File: src/rtl/counter_pkg.sv
// ---------------------------------------------------------------------------
// counter_pkg
// Shared constants for the modulo-N counter family.
//   UP / DOWN        : values of the 'up' direction input
//   WRAP / SATURATE  : values of the counter's WRAP parameter
//   modulus_ok()     : elaboration helper, true when 2 <= modulus <= 2^width
// ---------------------------------------------------------------------------
package counter_pkg;

  localparam logic UP   = 1'b1;
  localparam logic DOWN = 1'b0;

  localparam int WRAP     = 1;
  localparam int SATURATE = 0;

  // Evaluated at elaboration; done in 64 bits so width=31/32 cannot overflow.
  function automatic bit modulus_ok(input int width, input int modulus);
    longint limit;
    limit = longint'(1) << width;
    return (longint'(modulus) >= 2) && (longint'(modulus) <= limit);
  endfunction

endpackage

File: src/rtl/counter_modn_next.sv
// ---------------------------------------------------------------------------
// counter_modn_next
// Purely combinational next-value and range-check logic for counter_modn.
// Ports:
//   cnt       in   current count (LSB at bit 0)
//   cnt_in    in   parallel load value (LSB at bit 0)
//   en        in   count enable
//   up        in   direction (UP / DOWN)
//   loadn     in   active-low load request
//   cnt_next  out  value the register takes on the next edge
//   load_bad  out  cnt_in is outside 0..MODULUS-1
//   at_bound  out  count sits on the bound for the current direction
// ---------------------------------------------------------------------------
module counter_modn_next #(
  parameter int WIDTH   = 4,
  parameter int MODULUS = 6,
  parameter int WRAP    = 1
) (
  input  logic [WIDTH-1:0] cnt,
  input  logic [WIDTH-1:0] cnt_in,
  input  logic             en,
  input  logic             up,
  input  logic             loadn,
  output logic [WIDTH-1:0] cnt_next,
  output logic             load_bad,
  output logic             at_bound
);
  import counter_pkg::*;

  // Compare against MODULUS-1, which always fits in WIDTH bits, so the
  // MODULUS == 2^WIDTH case never needs an extra carry bit.
  localparam logic [WIDTH-1:0] MAX_VAL = WIDTH'(MODULUS - 1);
  localparam logic             WRAP_EN = (WRAP == counter_pkg::WRAP);

  logic at_max;
  logic at_min;

  always_comb begin
    at_max   = (cnt == MAX_VAL);
    at_min   = (cnt == '0);
    load_bad = (cnt_in > MAX_VAL);
    at_bound = (up == UP) ? at_max : at_min;

    cnt_next = cnt;
    if (!loadn) begin
      // Out-of-range loads land on zero; the flag is raised by the top.
      cnt_next = load_bad ? '0 : cnt_in;
    end else if (en) begin
      if (up == UP) begin
        cnt_next = at_max ? (WRAP_EN ? '0 : cnt) : cnt + 1'b1;
      end else if (up == DOWN) begin
        cnt_next = at_min ? (WRAP_EN ? MAX_VAL : cnt) : cnt - 1'b1;
      end
    end
  end

endmodule

File: src/rtl/counter_modn.sv
// ---------------------------------------------------------------------------
// counter_modn
// Up/down modulo-MODULUS counter with parallel load, wrap or saturate at the
// bounds, terminal-count output for cascading, and a sticky load-error flag.
// Ports:
//   clk     in   rising-edge clock
//   clrn    in   asynchronous active-low clear
//   en      in   count enable
//   up      in   1 = count up, 0 = count down
//   loadn   in   synchronous active-low load (beats en)
//   CNT_in  in   load value, bit 0 is the MSB
//   CNT     out  current count, bit 0 is the MSB
//   tc      out  terminal count, drive the next stage's en with it
//   zero    out  CNT == 0
//   err     out  sticky: last load was out of range
// ---------------------------------------------------------------------------
module counter_modn #(
  parameter int WIDTH   = 4,
  parameter int MODULUS = 6,
  parameter int WRAP    = 1
) (
  input  logic             clk,
  input  logic             clrn,
  input  logic             en,
  input  logic             up,
  input  logic             loadn,
  input  logic [0:WIDTH-1] CNT_in,
  output logic [0:WIDTH-1] CNT,
  output logic             tc,
  output logic             zero,
  output logic             err
);
  import counter_pkg::*;

  // Refuse to build a counter whose range cannot be held in WIDTH bits.
  if (!modulus_ok(WIDTH, MODULUS)) begin : g_bad_modulus
    $error("counter_modn: MODULUS=%0d outside 2..2^%0d", MODULUS, WIDTH);
  end
  if (WRAP != counter_pkg::WRAP && WRAP != SATURATE) begin : g_bad_wrap
    $error("counter_modn: WRAP=%0d must be 0 or 1", WRAP);
  end

  logic [WIDTH-1:0] cnt_q;
  logic [WIDTH-1:0] cnt_d;
  logic [WIDTH-1:0] cnt_next;
  logic [WIDTH-1:0] cnt_in_lsb0;
  logic             err_q;
  logic             err_d;
  logic             load_bad;
  logic             at_bound;

  // Positional assignment keeps the MSB on the left, so external bit 0
  // (the MSB) becomes internal bit WIDTH-1.
  assign cnt_in_lsb0 = CNT_in;

  counter_modn_next #(
    .WIDTH   (WIDTH),
    .MODULUS (MODULUS),
    .WRAP    (WRAP)
  ) u_next (
    .cnt      (cnt_q),
    .cnt_in   (cnt_in_lsb0),
    .en       (en),
    .up       (up),
    .loadn    (loadn),
    .cnt_next (cnt_next),
    .load_bad (load_bad),
    .at_bound (at_bound)
  );

  // err only changes on a load; counting never touches it.
  always_comb begin
    cnt_d = cnt_next;
    err_d = loadn ? err_q : load_bad;
  end

  always_ff @(posedge clk or negedge clrn) begin
    if (!clrn) begin
      cnt_q <= '0;
      err_q <= 1'b0;
    end else begin
      cnt_q <= cnt_d;
      err_q <= err_d;
    end
  end

  // tc is suppressed during a load so a cascaded stage does not step while
  // this stage is being overwritten.
  assign tc   = en & loadn & at_bound;
  assign zero = (cnt_q == '0);
  assign err  = err_q;
  assign CNT  = cnt_q;

endmodule

File: config.mk
export PLATFORM = ihp-sg13g2
export DESIGN_NAME = counter_modn
export DESIGN_NICKNAME = d
export VERILOG_FILES = /design/src/rtl/counter_pkg.sv /design/src/rtl/counter_modn_next.sv /design/src/rtl/counter_modn.sv
export SDC_FILE = /design/constraint.sdc
export NUM_CORES = 1
export LEC_CHECK = 0
export BUFFER_PORTS_ARGS = -buffer_cell sg13g2_buf_4
export CAP_MARGIN = 20
export CORE_AREA = 18 18 81 84
export CTS_CLUSTER_DIAMETER = 100
export CTS_CLUSTER_SIZE = 6
export DETAILED_ROUTE_END_ITERATION = 12
export DIE_AREA = 0 0 99 102
export GPL_ROUTABILITY_DRIVEN = 0
export HOLD_SLACK_MARGIN = 0.12
export PLACE_DENSITY = 0.34
export REMOVE_ABC_BUFFERS = 1
export SLEW_MARGIN = 10
export SYNTH_ARGS = -nofsm -noshare
export SYNTH_HDL_FRONTEND = slang
export SYNTH_SLANG_ARGS = --single-unit
File: constraint.sdc
create_clock -name clk -period 2.65 [get_ports clk]
set_clock_uncertainty 0.1 [all_clocks]
set_input_delay 0.1325 -clock clk [delete_from_list [all_inputs] [get_ports clk]]
set_output_delay 0.1325 -clock clk [all_outputs]
set_load 0.02 [all_outputs]
# == Word level (Yosys, flattened, before mapping) ==
# Cells that the tools add are included.
# totals
mem_bits_rw,0
latch_bits,0
memories,0
output_inout_bits,7
rom_bits,0
elab_cells,17
register_bits,5
# classes
n_bitwise,2
reduce_logical,1
multipliers,0
div,0
magnitude_cmp,1
eq_ne,2
muxes,7
shifts,0
addsub,2
# op_table
op,n
$mux W4,6
$add A4 B1 Y4 const B,1
$eq A4 B3 Y1 const B,1
$gt A4 B3 Y1 const B,1
$logic_not A4 Y1,1
$sub A4 B1 Y4 const B,1
$and A1 B1 Y1,2
$ne A2 B2 Y1 const B,1
$mux W1,1

# == Logic depth before layout (Yosys ltp) ==
# Gate-level depths: netlist of run 1.
# depth
depth_word,5
mapped_depth,5

# == Hierarchy ==
# Synthesis of run 1 repeated with hierarchy kept, for this count alone.
# unflattened
cells_unflattened,44
hier_area_um2,654.9
# by_module_without_submodules
module,seq_area_each_um2,cells_per_inst,instances,area_each_um2
counter_modn_next,0.0,36,1,357.3
counter_modn,244.9,8,1,297.6

# == Worst setup path after synthesis of run 1 ==
# No wires, ideal clock.
# synth_path
path_type,register -> output
start,reg cnt_q[0] (netlist: CNT[3])
end,out tc
slack_ns,1.588
arrival_ns,0.830
path_stages_with_launch,5
required_time_ns,2.418
path_buffers,1
cell_sequence,dfrbpq_1 > buf_16 > nand3_1 > nor2b_1 > nor4_1
# synth_between
elab_chain_len,3
elab_cells_between_ends,4
cone_classes,eq/ne: 1; mux: 1; bitwise: 1; reduce/logical: 1
# synth_lines
element,line_no,source
start: declaration,counter_modn.sv:43,logic [WIDTH-1:0] cnt_q;
start signal: assignment,counter_modn.sv:82,cnt_q <= cnt_d;
$eq A4 B3 Y1 / $logic_not A4 Y1 (equally long branches),"counter_modn_next.sv:39, counter_modn_next.sv:40",
$mux W1 *,counter_modn_next.sv:42,at_bound = (up == UP) ? at_max : at_min;
$and A1 B1 Y1 *,counter_modn.sv:89,assign tc = en & loadn & at_bound;
end: declaration,counter_modn.sv:29,"output logic tc,"
# Every way passes the cells marked *; elsewhere a longest branch is shown, timed or not.

# == Worst setup path in the final report of run 1 ==
# Ends and elaborated chain as after synthesis.

==> run summary, run 1 <==
Category of the worst setup path capture point = primary output
TNS Setup = 0 ps
Proportion of layout cells with a drive suffix above 1 = 0.250
Full die area = 10100 um2
Worst-case headroom to the max-slew limit = 0.931
Depth of the most critical reg-to-reg path = 5
Unrepaired setup endpoints after global routing = false
Remaining DRCs = 0
Final setup violation count = 0
Number of filler instances in the final layout = 299
Reg clk slew, reported paths = 40 ps
Register area share after synthesis = 0.344
Main combinational cell family by area after synthesis = simple AND/OR/NAND/NOR gates
Initial antenna violation count = 0
Number of placement rows = 17
Worst-Skew Late Latency = 140 ps
Area fraction of the dominant cell type after synthesis = 0.344
Xor and xnor fraction of the mapped netlist area = 0.102
Biggest area consumer among synthesized cells = sg13g2_dfrbpq_1
Setup crit start = CNT[3]
Growth of design area from synthesis to finish = 40.1%
Origin of the critical flop-to-flop path = CNT[3]
Count of buffers inserted at the top-level ports = 15
Largest fanout of any net on the critical path = 8
Startpoint types = register
Crit path capture = tc
Number of clock sinks = 5
Synth unique cells = 19
Worst setup path class = register to primary output
Maximum number of buffers from clock root to sink = 2
Mean area per synthesized cell = 15.1 um2
Critical R2R Capture = CNT[2]
Pin count of the biggest net entering global routing = 9
N_diodes = 0
Hold WC Path Type = primary input to register
Total core area = 4010 um2
Number of setup buffers added after CTS = 0
Average vias per placed instance = 5.47
Starting Density = 0.177
Number of max-fanout violations in the final report = 0
Area contributors post-synth = sg13g2_dfrbpq_1, sg13g2_buf_16, sg13g2_nor2_1, sg13g2_xnor2_1, sg13g2_a21oi_1
Clock tree from TritonCTS = built
Die height = 102 um
Complex-gate fraction of the synthesized area = 0.0790
Arrival time reported for the critical path endpoint = 1030 ps
Data required time at the worst endpoint = 2420 ps
Shortest period the worst path allows = 1260 ps
Standard cell area after detailed placement = 882 um2
Tap cell count = 0
CTS H-tree depth = 1
Max-cap violations = 0
Total global routing track utilization = 0.0253
Leakage dissipation = 190 nW
Average wire per cell in the routed design = 22.6 um
Share of the cycle needed by the critical path after routing = 0.477
Power Dens Cells = 223 nW/um2
Number of nets in the layout = 82
Synthesized instance count = 47
Number of gates resized after CTS = 0
Flip-flop and latch count after synthesis = 5
Post-synthesis mux area share = 0
Finished Cell Area = 996 um2
Vias in the first global route = 424
Aggregate global routing overflow = 0
Maximum operating frequency = 791 MHz
CTS buffer count = 3
Worst R2R Setup Slack = 1590 ps
Total Routed Length = 1630 um
Number of design-rule violations left by the first detailed-router iteration = 7
Horiz. Die Dim = 99 um
Post-DP HPWL = 1320 um
Run status = finished clean
Total via count after detailed routing = 394
First-pass iteration count of the detailed router = 3
Wire length of the first global-routing pass = 2740 um
Number of warnings issued by yosys = 1
I/O pin count = 16
Max rail drop VDD = 217 uV
Total standard cell area after synthesis = 711 um2
Count of antenna-violating nets left after detailed routing = 0
Max-slew violation count = 0
Hold-fix buffer count after cts = 5
Actual slew at the worst max-slew pin = 172 ps
Final Hold Vio Count = 0
Simple-gate share of the synthesized area = 0.362
Buffer type at the clock tree root = sg13g2_buf_2
==> per-layer routing <==
layer   up-vias  wire (um)  GRT usage
Metal5        -          0          0
Metal4        0         20          0
Metal3        2        573     0.0327
Metal2      171       1040     0.0729
Metal1      221          -          -
==> worst min path at each step <==
| stage | slack, ps | start | end | depth (start not counted) |
|---|---|---|---|---|
| finish | 120 | en | CNT[3] | 3 |
| global route | 130 | en | CNT[3] | 3 |
| CTS | 120 | en | CNT[3] | 3 |
| detailed placement | 200 | err | err | 2 |
| global placement | 200 | err | err | 2 |
| floorplan | 130 | clrn | CNT[0] | 0 |
==> cell usage in the layout, fill, tap and decap left out, types with 3 or more instances in the layout <==
cell type,n
sg13g2_buf_1,3
sg13g2_inv_1,3
sg13g2_nor4_1,3
sg13g2_nor2_1,6
sg13g2_dlygate4sd3_1,5
sg13g2_xnor2_1,3
sg13g2_nand3_1,4
sg13g2_nor3_1,3
sg13g2_a21oi_1,4
sg13g2_buf_2,3
sg13g2_buf_4,15
sg13g2_dfrbpq_1,5
==> cell usage after synthesis (all sizes together) <==
master	n
nor2	6
dfrbpq	5
a21oi	4
nand3	4
nor3	3
nor4	3
xnor2	3
buf	2
inv	2
nand2	2
nand3b	2
nand4	2
nor2b	2
or4	2
xor2	2
a22oi	1
nand2b	1
o21ai	1
==> area by class of cell <==
type	instances	area (um2)	share of cell area
Multi-Input combinational cell	38	386	0.388
Timing Repair Buffer	23	321	0.322
Sequential cell	5	245	0.246
Clock buffer	3	27.2	0.0273
Inverter	2	10.9	0.0109
Clock inverter	1	5.44	0.00546
==> cells by family after synthesis <==
| group | after synthesis |
|---|---|
| and+or+nand+nor | 27 |
| buffers and inverters | 4 |
| xor gates and xnor gates | 5 |
| AOI/OAI and AO/OA | 6 |
| DFF | 5 |
==> report_power, final <==
group	internal, W	total [W]	switching [W]
Combinational	0.0000335	0.0000628	0.0000292
Clock	0.0000233	0.0000433	0.0000198
Sequential	0.000110	0.000116	0.00000580
Total	0.000167	0.000222	0.0000548
==> worst max-delay path, stage by stage, from the launching register on <==
cell,delay [ps]
sg13g2_dfrbpq_1,220
sg13g2_buf_1,190
sg13g2_nand3_1,100
sg13g2_nor2b_1,90
sg13g2_nor4_1,140
sg13g2_buf_4,150
==> flip-flops by register name, summed over array words and instances (netlist names) <==
register  flops
CNT           4
err           1
==> metrics by stage <==
stage	utilization	hold WS (ps)	std cells	setup WS [ps]	power, W
floorplan	-	130	45	1580	0.000145
global placement	0.220	201	63	1510	0.000178
detailed placement	0.220	202	63	1520	0.000177
CTS	0.248	122	72	1350	0.000225
global route	0.248	134	72	1290	0.000235
finish	0.248	116	72	1390	0.000222
(Power assumes the default switching activity.)
==> inputs of run 2 (changes only) <==
- PLACE_DENSITY: 0.34 -> 0.35
- clock period: 2.65 -> 1.15 ns (I/O delays scaled with it)
==> run 2 against run 1 <==
Against the previous run:
- first-iteration DRC count rose to 4.0 times the previous value
- non-clock buffer count grew 8
- highest routed layer unchanged
- setup slack worse by 1300 ps
- global-route usage rose by 0.29 points
- utilization up 3.4 points
- largest cell class is now non-clock buffers
- register-to-register slack got worse by 1500 ps
- final area increased by 14%
- combinational power grew to 2.7 times the previous value
- final cell count up 11%
==> run summary, run 2 (same netlist as run 1, synthesis figures left out) <==
Run status = finished clean
Number of max-fanout violations in the final report = 0
Flip-flop and latch area = 245 um2
CTS H-tree depth = 1
Number of nets in the layout = 90
Growth of design area from synthesis to finish = 59.4%
Horiz. Die Dim = 99 um
Number of gates resized after CTS = 0
Number of clock sinks = 5
TNS Setup = 0 ps
Buffer type at the clock tree root = sg13g2_buf_2
Category of cells accounting for the largest share of critical-path delay = buffers and inverters
Count of antenna-violating nets left after detailed routing = 0
Remaining DRCs = 0
Max-slew violation count = 0
Data required time at the worst endpoint = 1080 ps
Initial antenna violation count = 0
Shortest period the worst path allows = 1110 ps
Total via count after detailed routing = 426
Origin of the critical flop-to-flop path = CNT[3]
Starting Density = 0.177
Count of buffers inserted at the top-level ports = 15
First-pass iteration count of the detailed router = 2
Crit path setup slack, layout = 40.4 ps
Worst-case headroom to the max-slew limit = 0.936
Cells along the critical path = buf_4 > a21oi_1 > dlygate4sd3_1 > a21oi_1 > dlygate4sd3_1
N_diodes = 0
Final setup violation count = 0
Max rail drop VDD = 1190 uV
Minimum setup slack after placement = 142 ps
Power Dens Cells = 475 nW/um2
Actual slew at the worst max-slew pin = 161 ps
CTS buffer count = 3
Most common library cell in the layout ignoring fill and taps = sg13g2_buf_4
Hold WC Path Type = primary input to register
Share of the cycle needed by the critical path after routing = 0.965
Arrival time reported for the critical path endpoint = 1040 ps
Category of the worst setup path capture point = register
Aggregate global routing overflow = 0
Setup crit start = CNT_in[2]
Leakage dissipation = 186 nW
Commonest cells after routing, fill and taps aside = sg13g2_buf_4, sg13g2_dlygate4sd3_1, sg13g2_nor2_1
Flip-flop count of the largest register, all copies and words added = 4
Worst path bufs/invs = 3
Worst setup path class = primary input to register
Average vias per placed instance = 5.33
Wire length of the first global-routing pass = 3120 um
Total global routing track utilization = 0.0283
I/O pin count = 16
Die height = 102 um
Final Hold Vio Count = 0
Unrepaired setup endpoints after global routing = false
Maximum number of buffers from clock root to sink = 2
Clock tree from TritonCTS = built
Slowest stage delay, CP = 390 ps
Proportion of layout cells with a drive suffix above 1 = 0.238
Number of design-rule violations left by the first detailed-router iteration = 28
Maximum operating frequency = 901 MHz
Max-cap violations = 0
Number of placement rows = 17
Total core area = 4010 um2
Vias in the first global route = 466
Number of filler instances in the final layout = 284
Startpoint types = primary input
Area taken by multi-input logic gates = 386 um2
Tap cell count = 0
Number of setup buffers added after CTS = 0
Metal3 routed wirelength = 655 um
Average wire per cell in the routed design = 22.9 um
Full die area = 10100 um2
Min-delay src = loadn
Largest fanout of any net on the critical path = 3
Metal2 WL = 1170 um
Worst R2R Setup Slack = 120 ps
Reg clk slew, reported paths = 40 ps
Slowest cell on crit path = sg13g2_dlygate4sd3_1
Sum of Metal4 wire segment lengths after detailed routing = 2 um
Total Routed Length = 1830 um
Pin count of the biggest net entering global routing = 9
Worst-Skew Late Latency = 140 ps
==> run 2: repair_timing <==
| item | in CTS | in global routing |
|---|---|---|
| endpoints found under the setup margin | 0 | 0 |
| hold buffers | 12 | 0 |
| endpoints found under the hold margin | 10 | 0 |
==> run 2: final timing paths <==
path                       endpoint  cells after the start
max                             err                      5
min                          CNT[3]                      3
max reg2reg                  CNT[0]                      5
min reg2reg                  CNT[0]                      3
max in group asynchronous    CNT[2]                      2
min in group asynchronous    CNT[0]                      2
==> run 2: power breakdown <==
part / switching (W) / internal (W)
sequential: 0.0000170 / 0.000254
clock: 0.0000451 / 0.0000538
combinational: 0.0000699 / 0.0000985
==> run 2: through the flow <==
step           hold WS [ps]  utilization  std cells  power, W  area, um2
3_3_place_gp            150        0.226         64  0.000420        905
5_1_grt                 154        0.283         80  0.000569       1130
2_1_floorplan          54.5            -         45  0.000333        642
4_1_cts                 123        0.283         80  0.000543       1130
6_report                117        0.283         80  0.000538       1130
3_5_place_dp            149        0.226         64  0.000416        905
==> run 2: worst min-delay path: stages <==
cell,delay [ps]
sg13g2_buf_4,70
sg13g2_inv_1,110
sg13g2_o21ai_1,90
==> run 2: per-layer routing <==
metal / global-route usage / part of all wire
Metal5: 0 / 0
Metal4: 0 / 0.0011
Metal3: 0.0372 / 0.36
Metal2: 0.0804 / 0.64
==> run 2: cell type report <==
class	instances	area share
Timing Repair Buffer	31	0.405
Multi-Input combinational cell	38	0.341
Sequential cell	5	0.216
Clock buffer	3	0.0240
Inverter	2	0.00960
Clock inverter	1	0.00480
==> inputs of run 3 (changes only) <==
--- a/constraint.sdc
+++ b/constraint.sdc
@@ -3,3 +3,3 @@
 set_input_delay 0.0575 -clock clk [delete_from_list [all_inputs] [get_ports clk]]
 set_output_delay 0.0575 -clock clk [all_outputs]
-set_load 0.02 [all_outputs]
+set_load 0.1 [all_outputs]
==> run 3 against run 2 <==
Against the previous run:
- critical path depth is the same
- routed wire length grew 0.38%
- via count shrank 4.2%
- sequential share of layout area grew 0.32 points
- count of clock-buffer cells in the layout is the same
- non-clock buffer count is the same
- global-route usage shrank 0.15 points
- critical path type unchanged
- highest routed layer unchanged
==> run summary, run 3 (same netlist as run 1, synthesis figures left out) <==
Total via count after detailed routing = 408
Area taken by multi-input logic gates = 397 um2
Unrepaired setup endpoints after global routing = false
Run status = finished clean
Startpoint types = primary input
Share of the core filled with cells in the final layout = 0.283
Number of max-fanout violations in the final report = 0
Clock tree from TritonCTS = built
Number of placement rows = 17
Buffer type at the clock tree root = sg13g2_buf_2
Average vias per placed instance = 5.10
Final Hold Vio Count = 0
Total core area = 4010 um2
Largest fanout of any net on the critical path = 1
Max-cap violations = 0
Number of nets in the layout = 90
Origin of the critical flop-to-flop path = CNT[1]
Number of design-rule violations left by the first detailed-router iteration = 12
CTS H-tree depth = 1
Hold WC Path Type = primary input to register
Flip-flop and latch area = 249 um2
CTS buffer count = 3
Post-DP HPWL = 1410 um
Minimum setup slack after placement = 112 ps
Metal3 routed wirelength = 679 um
Reg clk slew, reported paths = 40 ps
Number of filler instances in the final layout = 289
First-pass iteration count of the detailed router = 2
Final setup violation count = 0
Category of the worst setup path capture point = register
Share of the cycle needed by the critical path after routing = 0.932
Aggregate global routing overflow = 0
Most common library cell in the layout ignoring fill and taps = sg13g2_buf_4
Sum of Metal4 wire segment lengths after detailed routing = 2 um
Number of setup buffers added after CTS = 0
Flip-flop count of the largest register, all copies and words added = 4
Total Routed Length = 1840 um
Starting Density = 0.177
Average wire per cell in the routed design = 23.0 um
Actual slew at the worst max-slew pin = 152 ps
Max rail drop VDD = 1510 uV
Max-slew violation count = 0
Maximum number of buffers from clock root to sink = 2
Metal2 WL = 1160 um
Worst-Skew Late Latency = 140 ps
Vias in the first global route = 410
Full die area = 10100 um2
Die height = 102 um
Count of buffers inserted at the top-level ports = 15
Total global routing track utilization = 0.0268
Overall Power = 0.000606 W
Worst hold slack across all endpoints = 116 ps
I/O pin count = 16
Maximum operating frequency = 933 MHz
Setup crit start = CNT_in[3]
Number of clock sinks = 5
Growth of design area from synthesis to finish = 59.4%
Power Dens Cells = 534 nW/um2
Worst-case headroom to the max-slew limit = 0.939
Leakage dissipation = 186 nW
Shortest period the worst path allows = 1070 ps
Wire length of the first global-routing pass = 2830 um
TNS Setup = 0 ps
Commonest cells after routing, fill and taps aside = sg13g2_buf_4, sg13g2_dlygate4sd3_1, sg13g2_nor2_1
Arrival time reported for the critical path endpoint = 990 ps
Tap cell count = 0
Crit path setup slack, layout = 78.4 ps
Remaining DRCs = 0
Initial antenna violation count = 0
Pin count of the biggest net entering global routing = 9
Min-delay src = loadn
Proportion of layout cells with a drive suffix above 1 = 0.275
N_diodes = 0
Worst setup path class = primary input to register
Data required time at the worst endpoint = 1070 ps
Horiz. Die Dim = 99 um
Count of antenna-violating nets left after detailed routing = 0
## run 3: changes by cell type in the layout (fill, tap and decap cells not counted)
cell             previous run  this run
sg13g2_dfrbpq_2             0         2
sg13g2_nor4_1               3         2
sg13g2_nor4_2               0         1
sg13g2_buf_8                1         0
sg13g2_dfrbpq_1             5         3
sg13g2_buf_2                3         4
## run 3: layer usage
| metal | part of all wire | vias up | global-route usage |
|---|---|---|---|
| Metal5 | 0 | - | 0 |
| Metal4 | 0.0011 | 0 | 0 |
| Metal3 | 0.37 | 2 | 0.0357 |
| Metal2 | 0.63 | 167 | 0.0757 |
| Metal1 | - | 239 | - |
## run 3: critical path: stages
cell and delay [ps]:
sg13g2_dlygate4sd3_1 350, sg13g2_buf_4 90, sg13g2_nand3_1 60, sg13g2_dlygate4sd3_1 390, sg13g2_o21ai_1 40
## run 3: path summary, 6_finish.rpt
kind | to | slack (ps) | cells past startpoint
hold / removal | CNT[2] | 120 | 3
hold reg to reg | err | 200 | 2
min in group asynchronous | CNT[1] | 380 | 2
setup reg to reg | CNT[0] | 150 | 5
setup / recovery | CNT[3] | 80 | 5
max in group asynchronous | CNT[2] | 550 | 2
## run 3: final cells by class
class	instances	area share
multi-input cells	38	0.350
flip-flops and latches	5	0.219
clock buffers	3	0.0240
repair buffers	31	0.392
clock inverters	1	0.00480
inverters	2	0.00960
## run 3: per-stage QoR
stage / cell area [um2] / std cells
after floorplan: 642 / 45
after global placement: 891 / 64
after detailed placement: 891 / 64
after CTS: 1120 / 80
after global routing: 1130 / 80
final: 1130 / 80
## run 3: power breakdown
part,internal (W),switching [W]
combinational,0.0000928,0.000141
clock,0.0000537,0.0000431
sequential,0.000257,0.0000185
## run 3: repair_timing
item,in CTS,in global routing
hold buffers,12,0
resized for setup,0,3
endpoints found under the hold margin,10,0
endpoints found under the setup margin,0,1
